`src/rtl/input_port_buffer.sv`:
```
// -----------------------------------------------------------------------------
// input_port_buffer
//
// Per-direction input buffer of the NoC router. Flits from the upstream link
// are stored in a first-word-fall-through FIFO. The read side tracks packet
// boundaries so the arbiter can see, for the flit at the head, whether it is
// a header or a tail and which YX destination the current packet targets.
//
// Parameters
//   FLIT_WIDTH   : flit width in bits; bits [7:0] of a header carry YX dest
//   DEPTH        : FIFO entries, power of two, >= 2
//   PACKET_FLITS : fixed number of flits per packet (header included), >= 2
//
// Ports
//   clk              : system clock, all state on the rising edge
//   reset            : synchronous, active-high reset
//   ib_write_i       : upstream write strobe
//   ib_data_i        : upstream flit
//   ib_read_i        : pop request (arbiter read grant for this port)
//   ib_data_o        : head flit, 0 when empty
//   ib_empty_o       : FIFO holds no flits
//   ib_full_o        : FIFO holds DEPTH flits
//   ib_addr_header_o : YX destination of the packet currently at the head
//   ib_header_o      : head flit is a packet header
//   ib_tail_o        : head flit is the last flit of its packet
//   ib_overflow_o    : sticky, a write was dropped
//   ib_underflow_o   : sticky, a read was issued while empty
// -----------------------------------------------------------------------------
module input_port_buffer #(
  parameter int FLIT_WIDTH   = 32,
  parameter int DEPTH        = 4,
  parameter int PACKET_FLITS = 4
) (
  input  logic                  clk,
  input  logic                  reset,
  input  logic                  ib_write_i,
  input  logic [FLIT_WIDTH-1:0] ib_data_i,
  input  logic                  ib_read_i,
  output logic [FLIT_WIDTH-1:0] ib_data_o,
  output logic                  ib_empty_o,
  output logic                  ib_full_o,
  output logic [7:0]            ib_addr_header_o,
  output logic                  ib_header_o,
  output logic                  ib_tail_o,
  output logic                  ib_overflow_o,
  output logic                  ib_underflow_o
);

  localparam int AW = $clog2(DEPTH);
  localparam int CW = $clog2(PACKET_FLITS);

  localparam logic [AW:0]   FULL_COUNT = (AW + 1)'(DEPTH);
  localparam logic [CW-1:0] LAST_FLIT  = CW'(PACKET_FLITS - 1);

  // Storage and FIFO bookkeeping
  logic [FLIT_WIDTH-1:0] mem [DEPTH];
  logic [AW-1:0]         wr_ptr;
  logic [AW-1:0]         rd_ptr;
  logic [AW:0]           count;

  // Read-side packet tracking
  logic [CW-1:0]         rd_flit_cnt;
  logic [7:0]            hdr_reg;

  // Sticky error flags
  logic                  overflow_q;
  logic                  underflow_q;

  // Combinational decode
  logic                  empty;
  logic                  full;
  logic                  rd_acc;
  logic                  wr_acc;
  logic [FLIT_WIDTH-1:0] head;
  logic                  at_header;

  // NOTE: every signal driven here gets a default first so no path can leave
  // it unassigned; otherwise synthesis infers a latch.
  always_comb begin
    empty     = (count == '0);
    full      = (count == FULL_COUNT);
    head      = mem[rd_ptr];
    rd_acc    = ib_read_i & ~empty;
    // A write into a full FIFO is accepted when a pop frees a slot in the
    // same cycle, which keeps full-rate streaming through a full buffer.
    wr_acc    = ib_write_i & (~full | rd_acc);
    at_header = ~empty & (rd_flit_cnt == '0);
  end

  // NOTE: the storage array is deliberately left out of reset. Stale entries
  // are unreachable because empty masks the output and the pointers restart,
  // and leaving it unreset lets the array map onto plain RAM/regfile cells.
  always_ff @(posedge clk) begin
    if (!reset && wr_acc) begin
      mem[wr_ptr] <= ib_data_i;
    end
  end

  // NOTE: sequential state uses non-blocking assignments so every register
  // samples the pre-edge values, independent of statement order.
  always_ff @(posedge clk) begin
    if (reset) begin
      wr_ptr      <= '0;
      rd_ptr      <= '0;
      count       <= '0;
      rd_flit_cnt <= '0;
      hdr_reg     <= '0;
      overflow_q  <= 1'b0;
      underflow_q <= 1'b0;
    end else begin
      if (wr_acc) begin
        wr_ptr <= wr_ptr + 1'b1;
      end

      if (rd_acc) begin
        rd_ptr <= rd_ptr + 1'b1;
        if (rd_flit_cnt == LAST_FLIT) begin
          rd_flit_cnt <= '0;
        end else begin
          rd_flit_cnt <= rd_flit_cnt + 1'b1;
        end
        // Capture the destination as the header leaves, so it stays
        // visible for the body and tail flits of the same packet.
        if (rd_flit_cnt == '0) begin
          hdr_reg <= head[7:0];
        end
      end

      unique case ({wr_acc, rd_acc})
        2'b10:   count <= count + 1'b1;
        2'b01:   count <= count - 1'b1;
        default: count <= count;
      endcase

      if (ib_write_i && !wr_acc) begin
        overflow_q <= 1'b1;
      end
      if (ib_read_i && empty) begin
        underflow_q <= 1'b1;
      end
    end
  end

  // Output drive
  always_comb begin
    ib_empty_o       = empty;
    ib_full_o        = full;
    ib_data_o        = empty ? '0 : head;
    ib_header_o      = at_header;
    ib_tail_o        = ~empty & (rd_flit_cnt == LAST_FLIT);
    // While the header sits at the head its address comes straight from
    // storage; afterwards the captured copy holds it for the rest of the
    // packet.
    ib_addr_header_o = at_header ? head[7:0] : hdr_reg;
    ib_overflow_o    = overflow_q;
    ib_underflow_o   = underflow_q;
  end

endmodule

```
`config.mk`:
```
export PLATFORM = asap7
export DESIGN_NAME = input_port_buffer
export DESIGN_NICKNAME = d
export VERILOG_FILES = /design/src/rtl/input_port_buffer.sv
export SDC_FILE = /design/constraint.sdc
export NUM_CORES = 1
export LEC_CHECK = 0
export ABC_AREA = 0
export BUFFER_PORTS_ARGS = -buffer_cell BUFx2_ASAP7_75t_R
export CORE_MARGIN = 1.2
export CORE_UTILIZATION = 39
export CORNER = WC
export CTS_CLUSTER_DIAMETER = 25
export DETAILED_ROUTE_END_ITERATION = 10
export PLACE_DENSITY = 0.69
export SLEW_MARGIN = 40
export SYNTH_ARGS = -nofsm -noshare
export SYNTH_HDL_FRONTEND = slang
export SYNTH_SLANG_ARGS = --single-unit
```
`constraint.sdc`:
```
# times in ps, capacitances in fF
create_clock -name clk -period 540 [get_ports clk]
set_input_delay 162 -clock clk [delete_from_list [all_inputs] [get_ports clk]]
set_output_delay 162 -clock clk [all_outputs]
set_load 2 [all_outputs]
```
==> results of run 1 <==
## power breakdown
part	switching (W)	internal, W	leakage, nW
sequential	0.0000457	0.000371	454
combinational	0.0000974	0.000129	1010
clock	0.000109	0.000131	101
total	0.000252	0.000631	1570
## Yosys cell counts (10+ instances only)
library cell / number / share of area [%]
DFFHQNx1: 149 / 41
INVx1: 131 / 5.4
AO21x1: 97 / 8.0
AND3x1: 69 / 5.7
NAND2x1: 63 / 5.2
OA211x2: 60 / 6.6
AOI21x1: 57 / 6.3
NOR2x1: 51 / 4.2
AO21x2: 49 / 4.7
BUFx2: 45 / 3.1
OA21x2: 27 / 2.6
AND2x2: 15 / 1.2
BUFx6f: 11 / 1.5
OR3x1: 10 / 0.83
## stage by stage
step	util, %	power, W	TNS [ps]	setup slack [ps]
3_5_place_dp	42.4	0.000642	0	38.8
2_1_floorplan	-	0.000609	0	56.1
4_1_cts	45.3	0.000883	-3519	-94.0
5_1_grt	45.9	0.000914	-3987	-105
3_3_place_gp	42.2	0.000640	0	40.1
6_report	45.9	0.000884	-3364	-89.5
## area by class of cell
cell class / instances / area (µm²) / share of cell area, %
sequential: 149 / 43.5 / 35.6
clock buffer: 20 / 3.99 / 3.27
clock inverter: 12 / 1.36 / 1.11
multi-input combinational: 515 / 50.8 / 41.6
timing repair inverter: 1 / 0.0729 / 0.0597
inverter: 132 / 5.90 / 4.83
timing repair buffer: 136 / 13.0 / 10.7
tap: 120 / 3.50 / 2.86
## how the worst max path moves through the flow
| stage | startpoint | to | slack (ps) | cells after the start |
|---|---|---|---|---|
| after detailed placement | flip-flop | ib_data_o[21] | 39 | 6 |
| final | flip-flop | ib_data_o[21] | -90 | 5 |
| after CTS | flip-flop | ib_data_o[16] | -94 | 5 |
| after global placement | flip-flop | ib_data_o[30] | 40 | 5 |
| after floorplan | count[1]$_SDFFE_PP0P_ | ib_addr_header_o[0] | 56 | 6 |
| after global routing | flip-flop | ib_data_o[16] | -105 | 6 |
## cells by family (layout without fill, tap and decap cells)
logic type	count (synthesis)	after routing	share of synthesized area, %
xor gates and xnor gates	4	4	0.607
AOI/OAI and AO/OA	292	292	28.5
DFF	149	149	41.1
buffers and inverters	201	301	11.3
and+or+nand+nor	218	219	18.5
## timing repair
item	4_1_cts	5_1_grt
setup buffers	9	5
gates resized for setup	41	15
endpoints found under the setup margin	43	43
pin swaps	3	3
cloned	1	3
## metal layers
metal / GRT usage, % / vias to the layer above / part of all wire (%)
M2: 17.6 / 3938 / 45
M6: 0 / 0 / 0
M1: - / 3018 / -
M7: 0 / - / 0
M3: 12.9 / 309 / 45
M5: 1.72 / 0 / 2.8
M4: 2.41 / 52 / 7.2
==> summary.md, run 1 <==
### Synth
- **Synth async-reset ratio** 0%
- **post-synth cell types** 28
- **register bit total from synthesis** 149
- **Synth Cell Area** 106 µm²
- **main flop type after synthesis** DFFHQNx1
- **proportion of synthesized chip area in sequential cells** 41.1%
- **Synthesized Nets** 900
- **synthesized instance count** 864
- **average footprint of a synthesized cell** 0.122 µm²
- **total of warnings raised by yosys** 1

### Floorplanning
- **width of the die** 18.9 µm
- **IO Pins** 82
- **CORE AREA** 266 µm²
- **Die Height** 18.9 µm
- **row count** 60
- **Starting Density** 39.8%
- **area enclosed by the die boundary** 356 µm²

### Pwr
- **standby leakage power** 1570 nW
- **power per cell area** 7230 mW/mm²
- **worst IR drop on VDD** 2.51 mV

### Route
- **via total after detailed routing** 7,317
- **Starting DRT DRC Count** 224
- **routed wire length per instance** 1.94 µm
- **Final Routed Wirelength** 2100 µm
- **M2 WL** 937 µm
- **detailed-route DRC error count** 0
- **total M4 wirelength after detailed routing** 151 µm
- **amount of wire on M3 after detailed routing** 952 µm
- **ratio of routed vias to standard cells** 6.74
- **DRT antenna net count** 0
- **detailed-routing iteration count for the pre-antenna-repair pass** 3

### Critical path
- **cell count of the worst reg-to-reg path** 8
- **class of the most critical setup path** flip-flop to output pin
- **slowest cell on the critical path** DFFHQNx3
- **CP Max Fanout** 23
- **origin of the critical flop-to-flop path** count[2]$_SDFFE_PP0P_
- **kind of launch point of the worst setup path** flip-flop
- **required time worst endpoint** 378 ps
- **terminus of the critical flop-to-flop path** mem[0][17]$_DFFE_PP_
- **CP delay by family, top** flip-flops
- **Critical Path Max Stage Delay** 129 ps
- **Worst Path Arrival** 468 ps
- **Critical Path, Cell by Cell** BUFx12f > BUFx6f > OA211x2 > OA21x2 > BUFx2
- **count of buffering cells on the critical path with inverters included** 3
- **Reg2Reg Setup Slack** 51 ps
- **crit path capture type** output pin

### STA
- **Tightest Pin Transition** 149 ps
- **Final Cycle Share** 117%
- **post-route worst hold slack** 73.7 ps
- **setup skew after layout** 8.13 ps
- **Final Hold Fails** 0
- **Worst slew margin** 53.5%
- **final number of setup-violating endpoints** 42
- **Max Slew Vio Count** 0
- **worst path setup slack after routing** -89.5 ps
- **Min Clock Period, post-route** 630 ps
- **maximum clock frequency** 1590 MHz
- **setup repair after global routing missed its margin** true

### Clocking
- **clock transition at the registers of the reported paths** 26 ps
- **CTS tree** built
- **root cell of the clock tree** BUFx4
- **Max Root-Sink Buffers** 2
- **CTS Buf Count** 17
- **quantity of hold-fixing buffers added after cts** 0
- **clock insertion delay at the later pin of the skew report** 124 ps
- **H-tree level count** 4
- **# clock sinks** 149

### GRT
- **maximum number of pins on one net before global-route repair** 45
- **number of global-route vias before repair** 6,683
- **remaining global-route overflow** 0
- **global-route usage over all layers** 7.05%
- **first-pass GRT wire length** 3320 µm

### Place
- **number of buffer cells added on primary ports** 81
- **total placed instance area** 113 µm²
- **Post-DP HPWL** 1380 µm
- **Placer Congestion** 0.523
- **placed instance count** 1,033

### Cells and area
- **fraction of layout cells with a size suffix above 1** 34.9%
- **post-layout net count** 988
- **antenna cell count** 0
- **highest-count cells in the layout ignoring fill and taps** 147 x DFFHQNx1, 129 x INVx1, 97 x AO21x1
- **final design area excluding fillers** 122 µm²
- **commonest non-fill, non-tap cell in the layout** DFFHQNx1
- **total of fill cells in the finished design** 1,321
- **Area growth syn-to-layout** 15.6%
- **final instance count without filler cells** 1,085
- **Largest register FFs** 128

### Flow run
- **max-cap viol count** 0

### Min path
- **Hold EP** mem[2][24]$_DFFE_PP_
- **cell count of the worst hold path** 2
- **worst min-delay path startpoint** ib_data_i[24]
- **hold crit path type** input port to flip-flop

### Run status
- **run status** finished, violations left
- **violated checks** negative setup slack

Note: power is estimated with default switching activity, not from simulation.
==> inputs of run 2 (changes only) <==
CELL_PAD_IN_SITES_DETAIL_PLACEMENT = 0   (was not set)
CELL_PAD_IN_SITES_GLOBAL_PLACEMENT = 1   (was not set)
PLACE_DENSITY = 0.81   (was 0.69)
SETUP_SLACK_MARGIN = 10.0   (was not set)
==> run 2 against run 1 <==
Net effect:
- the flow still finishes with violations (negative setup slack)
- cell count shrank 0.18%
- cell area is essentially flat
- clock-buffer cell count grew 4
- fmax shrank 1.4%
- non-clock buffer count shrank 4
- sequential share of layout area is essentially flat
- combinational power is essentially flat
- via count grew 1.2%
- highest routed layer unchanged
- power grew 2.9%
==> summary.md, run 2 (synthesis gave the netlist of run 1 again) <==
### Critical path
- **kind of launch point of the worst setup path** flip-flop
- **Critical Path Max Stage Delay** 118 ps
- **Worst Path Arrival** 477 ps
- **origin of the critical flop-to-flop path** count[2]$_SDFFE_PP0P_
- **slowest cell on the critical path** DFFHQNx3
- **crit path capture type** output pin
- **Critical Path, Cell by Cell** BUFx6f > BUFx6f > OA211x2 > OA21x2 > BUFx2
- **required time worst endpoint** 378 ps
- **most numerous cell on the critical path** BUFx6f
- **CP Max Fanout** 25
- **class of the most critical setup path** flip-flop to output pin

### STA
- **Worst slew margin** 56.5%
- **Final Cycle Share** 118%
- **Tightest Pin Transition** 139 ps
- **Max Slew Vio Count** 0
- **Final Hold Fails** 0
- **total negative slack** -3326 ps
- **Min Clock Period, post-route** 639 ps
- **final number of setup-violating endpoints** 42
- **setup repair after global routing missed its margin** true
- **setup skew after layout** 7.82 ps
- **maximum clock frequency** 1570 MHz
- **worst path setup slack after routing** -98.7 ps

### Place
- **total placed instance area** 113 µm²
- **number of buffer cells added on primary ports** 81
- **Placer Congestion** 0.522
- **Post-DP HPWL** 1390 µm

### Clocking
- **CTS tree** built
- **H-tree level count** 4
- **clock insertion delay at the later pin of the skew report** 124 ps
- **Max Root-Sink Buffers** 2
- **root cell of the clock tree** BUFx4
- **clock transition at the registers of the reported paths** 24 ps
- **# clock sinks** 149
- **quantity of hold-fixing buffers added after cts** 0
- **CTS Buf Count** 17

### Cells and area
- **highest-count cells in the layout ignoring fill and taps** 147 x DFFHQNx1, 129 x INVx1, 97 x AO21x1
- **final design area excluding fillers** 122 µm²
- **post-layout net count** 986
- **commonest non-fill, non-tap cell in the layout** DFFHQNx1
- **Area growth syn-to-layout** 15.6%
- **antenna cell count** 0
- **total of fill cells in the finished design** 1,336
- **Largest register FFs** 128
- **fraction of layout cells with a size suffix above 1** 34.7%

### Floorplanning
- **area enclosed by the die boundary** 356 µm²
- **width of the die** 18.9 µm
- **CORE AREA** 266 µm²
- **IO Pins** 82
- **row count** 60
- **Starting Density** 39.8%
- **Die Height** 18.9 µm

### Flow run
- **max-cap viol count** 0

### Route
- **M2 WL** 956 µm
- **total M4 wirelength after detailed routing** 174 µm
- **via total after detailed routing** 7,402
- **Final Routed Wirelength** 2150 µm
- **Starting DRT DRC Count** 108
- **routed wire length per instance** 1.98 µm
- **amount of wire on M3 after detailed routing** 955 µm
- **DRT antenna net count** 0
- **ratio of routed vias to standard cells** 6.83
- **detailed-route DRC error count** 0
- **detailed-routing iteration count for the pre-antenna-repair pass** 2

### Min path
- **hold crit path type** input port to flip-flop
- **worst min-delay path startpoint** ib_data_i[9]

### GRT
- **global-route usage over all layers** 7.15%
- **remaining global-route overflow** 0
- **first-pass GRT wire length** 3350 µm
- **number of global-route vias before repair** 6,630
- **maximum number of pins on one net before global-route repair** 38

### Run status
- **run status** finished, violations left
- **violated checks** negative setup slack

### Pwr
- **worst IR drop on VDD** 3.54 mV
- **power per cell area** 7450 mW/mm²
- **standby leakage power** 1580 nW

-- run 2: final timing paths --
| path | end | slack (ps) | cells past startpoint |
|---|---|---|---|
| worst max-delay path | ib_data_o[31] | -99 | 5 |
| worst min-delay path | mem[3][9]$_DFFE_PP_ | 75 | 2 |
| worst max register to register | mem[1][12]$_DFFE_PP_ | 83 | 6 |
| worst min register to register | ib_overflow_o$_SDFFE_PP0P_ | 79 | 1 |
-- run 2: repair_timing --
item,CTS,global route
gates cloned,1,5
pin swaps,2,4
gates resized for setup,42,16
setup buffers,4,9
endpoints found under the setup margin,43,44
-- run 2: layer usage --
metal / vias up / global-route usage [%] / share of wire, %
M7: - / 0 / 0
M6: 0 / 0 / 0
M5: 0 / 2.16 / 2.8
M4: 48 / 2.28 / 8.1
M3: 332 / 12.9 / 44
M2: 4008 / 17.8 / 45
M1: 3014 / - / -
-- run 2: through the flow --
step | cells | setup WS, ps | hold slack [ps] | util, % | power [W]
after global placement | 1028 | 29.0 | 79.2 | 42.2 | 0.000640
after detailed placement | 1033 | 28.2 | 79.3 | 42.6 | 0.000642
after CTS | 1070 | -95.1 | 72.7 | 45.3 | 0.000908
after floorplan | 864 | 56.1 | 76.3 | - | 0.000609
final | 1083 | -98.7 | 75.4 | 45.9 | 0.000910
after global routing | 1083 | -113 | 67.9 | 45.9 | 0.000939
-- run 2: where the power goes --
group	switching (W)	internal [W]
sequential	0.0000457	0.000371
clock	0.000104	0.000161
combinational	0.0000976	0.000129
total	0.000247	0.000661
-- run 2: final cells by class --
type / count / area (µm²) / area share (%)
clock inverters: 8 / 0.671 / 0.549
repair inverters: 3 / 0.306 / 0.251
flip-flops and latches: 149 / 43.5 / 35.6
clock buffers: 24 / 5.10 / 4.18
inverters: 132 / 5.93 / 4.86
multi-input cells: 515 / 50.8 / 41.6
repair buffers: 132 / 12.4 / 10.1
well taps: 120 / 3.50 / 2.86
-- run 2: worst max-delay path, delay by kind of cell (launching register included) --
family	cells	cell delay, ps
AO/OA/AOI/OAI	2	97
buffers and inverters	3	127
flip-flops	1	118
==> inputs of run 3 (changes only) <==
CORE_ASPECT_RATIO = 0.75   (was not set)
==> run 3 against run 2 <==
Net effect:
- the run still ends with negative setup slack unresolved
- clock-buffer cell count rose by 1
- cell area grew 2.9%
- first-iteration DRC count grew 69%
- global-route usage increased by 0.62 points
- sequential share of layout area fell by 1.0 points
- largest cell class unchanged
- highest routed layer unchanged
==> summary.md, run 3 (synthesis gave the netlist of run 1 again) <==
### Run status
- **run status** finished, violations left
- **violated checks** negative setup slack

### Floorplanning
- **Starting Density** 39.7%
- **row count** 52
- **area enclosed by the die boundary** 357 µm²
- **Die Height** 16.7 µm
- **IO Pins** 82
- **CORE AREA** 266 µm²
- **width of the die** 21.4 µm

### STA
- **Tightest Pin Transition** 167 ps
- **Final Hold Fails** 0
- **Final Cycle Share** 118%
- **setup repair after global routing missed its margin** true
- **Worst slew margin** 47.8%
- **worst path setup slack after routing** -96.0 ps
- **maximum clock frequency** 1570 MHz
- **final number of setup-violating endpoints** 43
- **Min Clock Period, post-route** 636 ps
- **post-route worst hold slack** 75.3 ps
- **Max Slew Vio Count** 0
- **setup skew after layout** 9.27 ps

### Place
- **placed instance count** 1,016
- **Post-DP HPWL** 1470 µm
- **number of buffer cells added on primary ports** 81
- **Placer Congestion** 0.537

### Route
- **Starting DRT DRC Count** 182
- **routed wire length per instance** 2.13 µm
- **DRT antenna net count** 0
- **via total after detailed routing** 7,596
- **amount of wire on M3 after detailed routing** 1030 µm
- **uppermost signal routing layer after detailed routing** M5
- **Final Routed Wirelength** 2290 µm
- **detailed-routing iteration count for the pre-antenna-repair pass** 5
- **total M4 wirelength after detailed routing** 202 µm
- **detailed-route DRC error count** 0
- **M2 WL** 1000 µm
- **ratio of routed vias to standard cells** 7.09

### Cells and area
- **fraction of layout cells with a size suffix above 1** 35.5%
- **total of fill cells in the finished design** 1,364
- **final instance count without filler cells** 1,072
- **commonest non-fill, non-tap cell in the layout** DFFHQNx1
- **post-layout net count** 991
- **highest-count cells in the layout ignoring fill and taps** 147 x DFFHQNx1, 129 x INVx1, 97 x AO21x1
- **Largest register FFs** 128
- **antenna cell count** 0
- **Area growth syn-to-layout** 18.9%

### Clocking
- **root cell of the clock tree** BUFx4
- **Max Root-Sink Buffers** 2
- **H-tree level count** 4
- **# clock sinks** 149
- **CTS Buf Count** 17
- **clock insertion delay at the later pin of the skew report** 126 ps
- **CTS tree** built
- **clock transition at the registers of the reported paths** 25 ps

### Pwr
- **standby leakage power** 1710 nW
- **worst IR drop on VDD** 2.83 mV
- **power per cell area** 7360 mW/mm²

### GRT
- **remaining global-route overflow** 0
- **maximum number of pins on one net before global-route repair** 43
- **number of global-route vias before repair** 6,876
- **global-route usage over all layers** 7.76%
- **first-pass GRT wire length** 3550 µm

### Critical path
- **required time worst endpoint** 378 ps
- **kind of launch point of the worst setup path** flip-flop
- **class of the most critical setup path** flip-flop to output pin
- **crit path capture type** output pin
- **CP Max Fanout** 6
- **Worst Path Arrival** 474 ps

### Min path
- **hold crit path type** input port to flip-flop

### Flow run
- **max-cap viol count** 0

run 3: final cells by class:
cell class | count | area (µm²) | share of cell area, %
clock buffers | 25 | 5.07 | 4.04
clock inverters | 7 | 1.41 | 1.13
inverters | 132 | 5.92 | 4.71
multi-input cells | 515 | 51.1 | 40.7
flip-flops and latches | 149 | 43.5 | 34.6
well taps | 104 | 3.03 | 2.41
repair buffers | 139 | 15.6 | 12.4
repair inverters | 1 | 0.0729 | 0.0580
run 3: timing repair:
action                     4_1_cts  5_1_grt
cloned                           6        2
setup buffers                   11        7
hold buffers                     0        0
setup endpoints to repair       43       44
gates resized for setup         92       36
pin swaps                       11       13
run 3: worst max-delay path, stage by stage (launching register included):
cell and delay (ps):
DFFHQNx3 116, BUFx4 61, NAND2x1 15, OA211x2 55, AOI21x1 39, NOR2x1 25, BUFx2 37
run 3: final timing paths:
| check | slack (ps) | to | cells after the start | start |
|---|---|---|---|---|
| worst max-delay path | -96 | ib_data_o[4] | 6 | flip-flop |
| worst min-delay path | 75 | mem[3][12]$_DFFE_PP_ | 2 | ib_data_i[12] |
| worst max register to register | 52 | mem[0][13]$_DFFE_PP_ | 8 | count[1]$_SDFFE_PP0P_ |
| worst min register to register | 79 | ib_overflow_o$_SDFFE_PP0P_ | 1 | ib_overflow_o$_SDFFE_PP0P_ |
run 3: layer usage:
layer	vias to the layer above	global-route usage, %
M1	3023	-
M2	4125	19.2
M3	385	14.2
M4	63	2.72
M5	0	1.88
M6	0	0
M7	-	0
run 3: through the flow:
stage | total power [W] | worst slack (ps) | area [µm²] | utilization (%) | TNS [ps]
2_1_floorplan | 0.000609 | 56.1 | 106 | - | 0
3_3_place_gp | 0.000640 | 32.9 | 111 | 41.9 | 0
3_5_place_dp | 0.000643 | 32.1 | 112 | 42.2 | 0
4_1_cts | 0.000922 | -100 | 124 | 46.5 | -3530
5_1_grt | 0.000955 | -113 | 126 | 47.2 | -4154
6_report | 0.000925 | -96.0 | 126 | 47.2 | -3470
run 3: power breakdown:
part	leakage [nW]	switching, W	internal (W)
Sequential	454	0.0000469	0.000371
Combinational	1130	0.0000997	0.000135
Clock	119	0.000110	0.000160
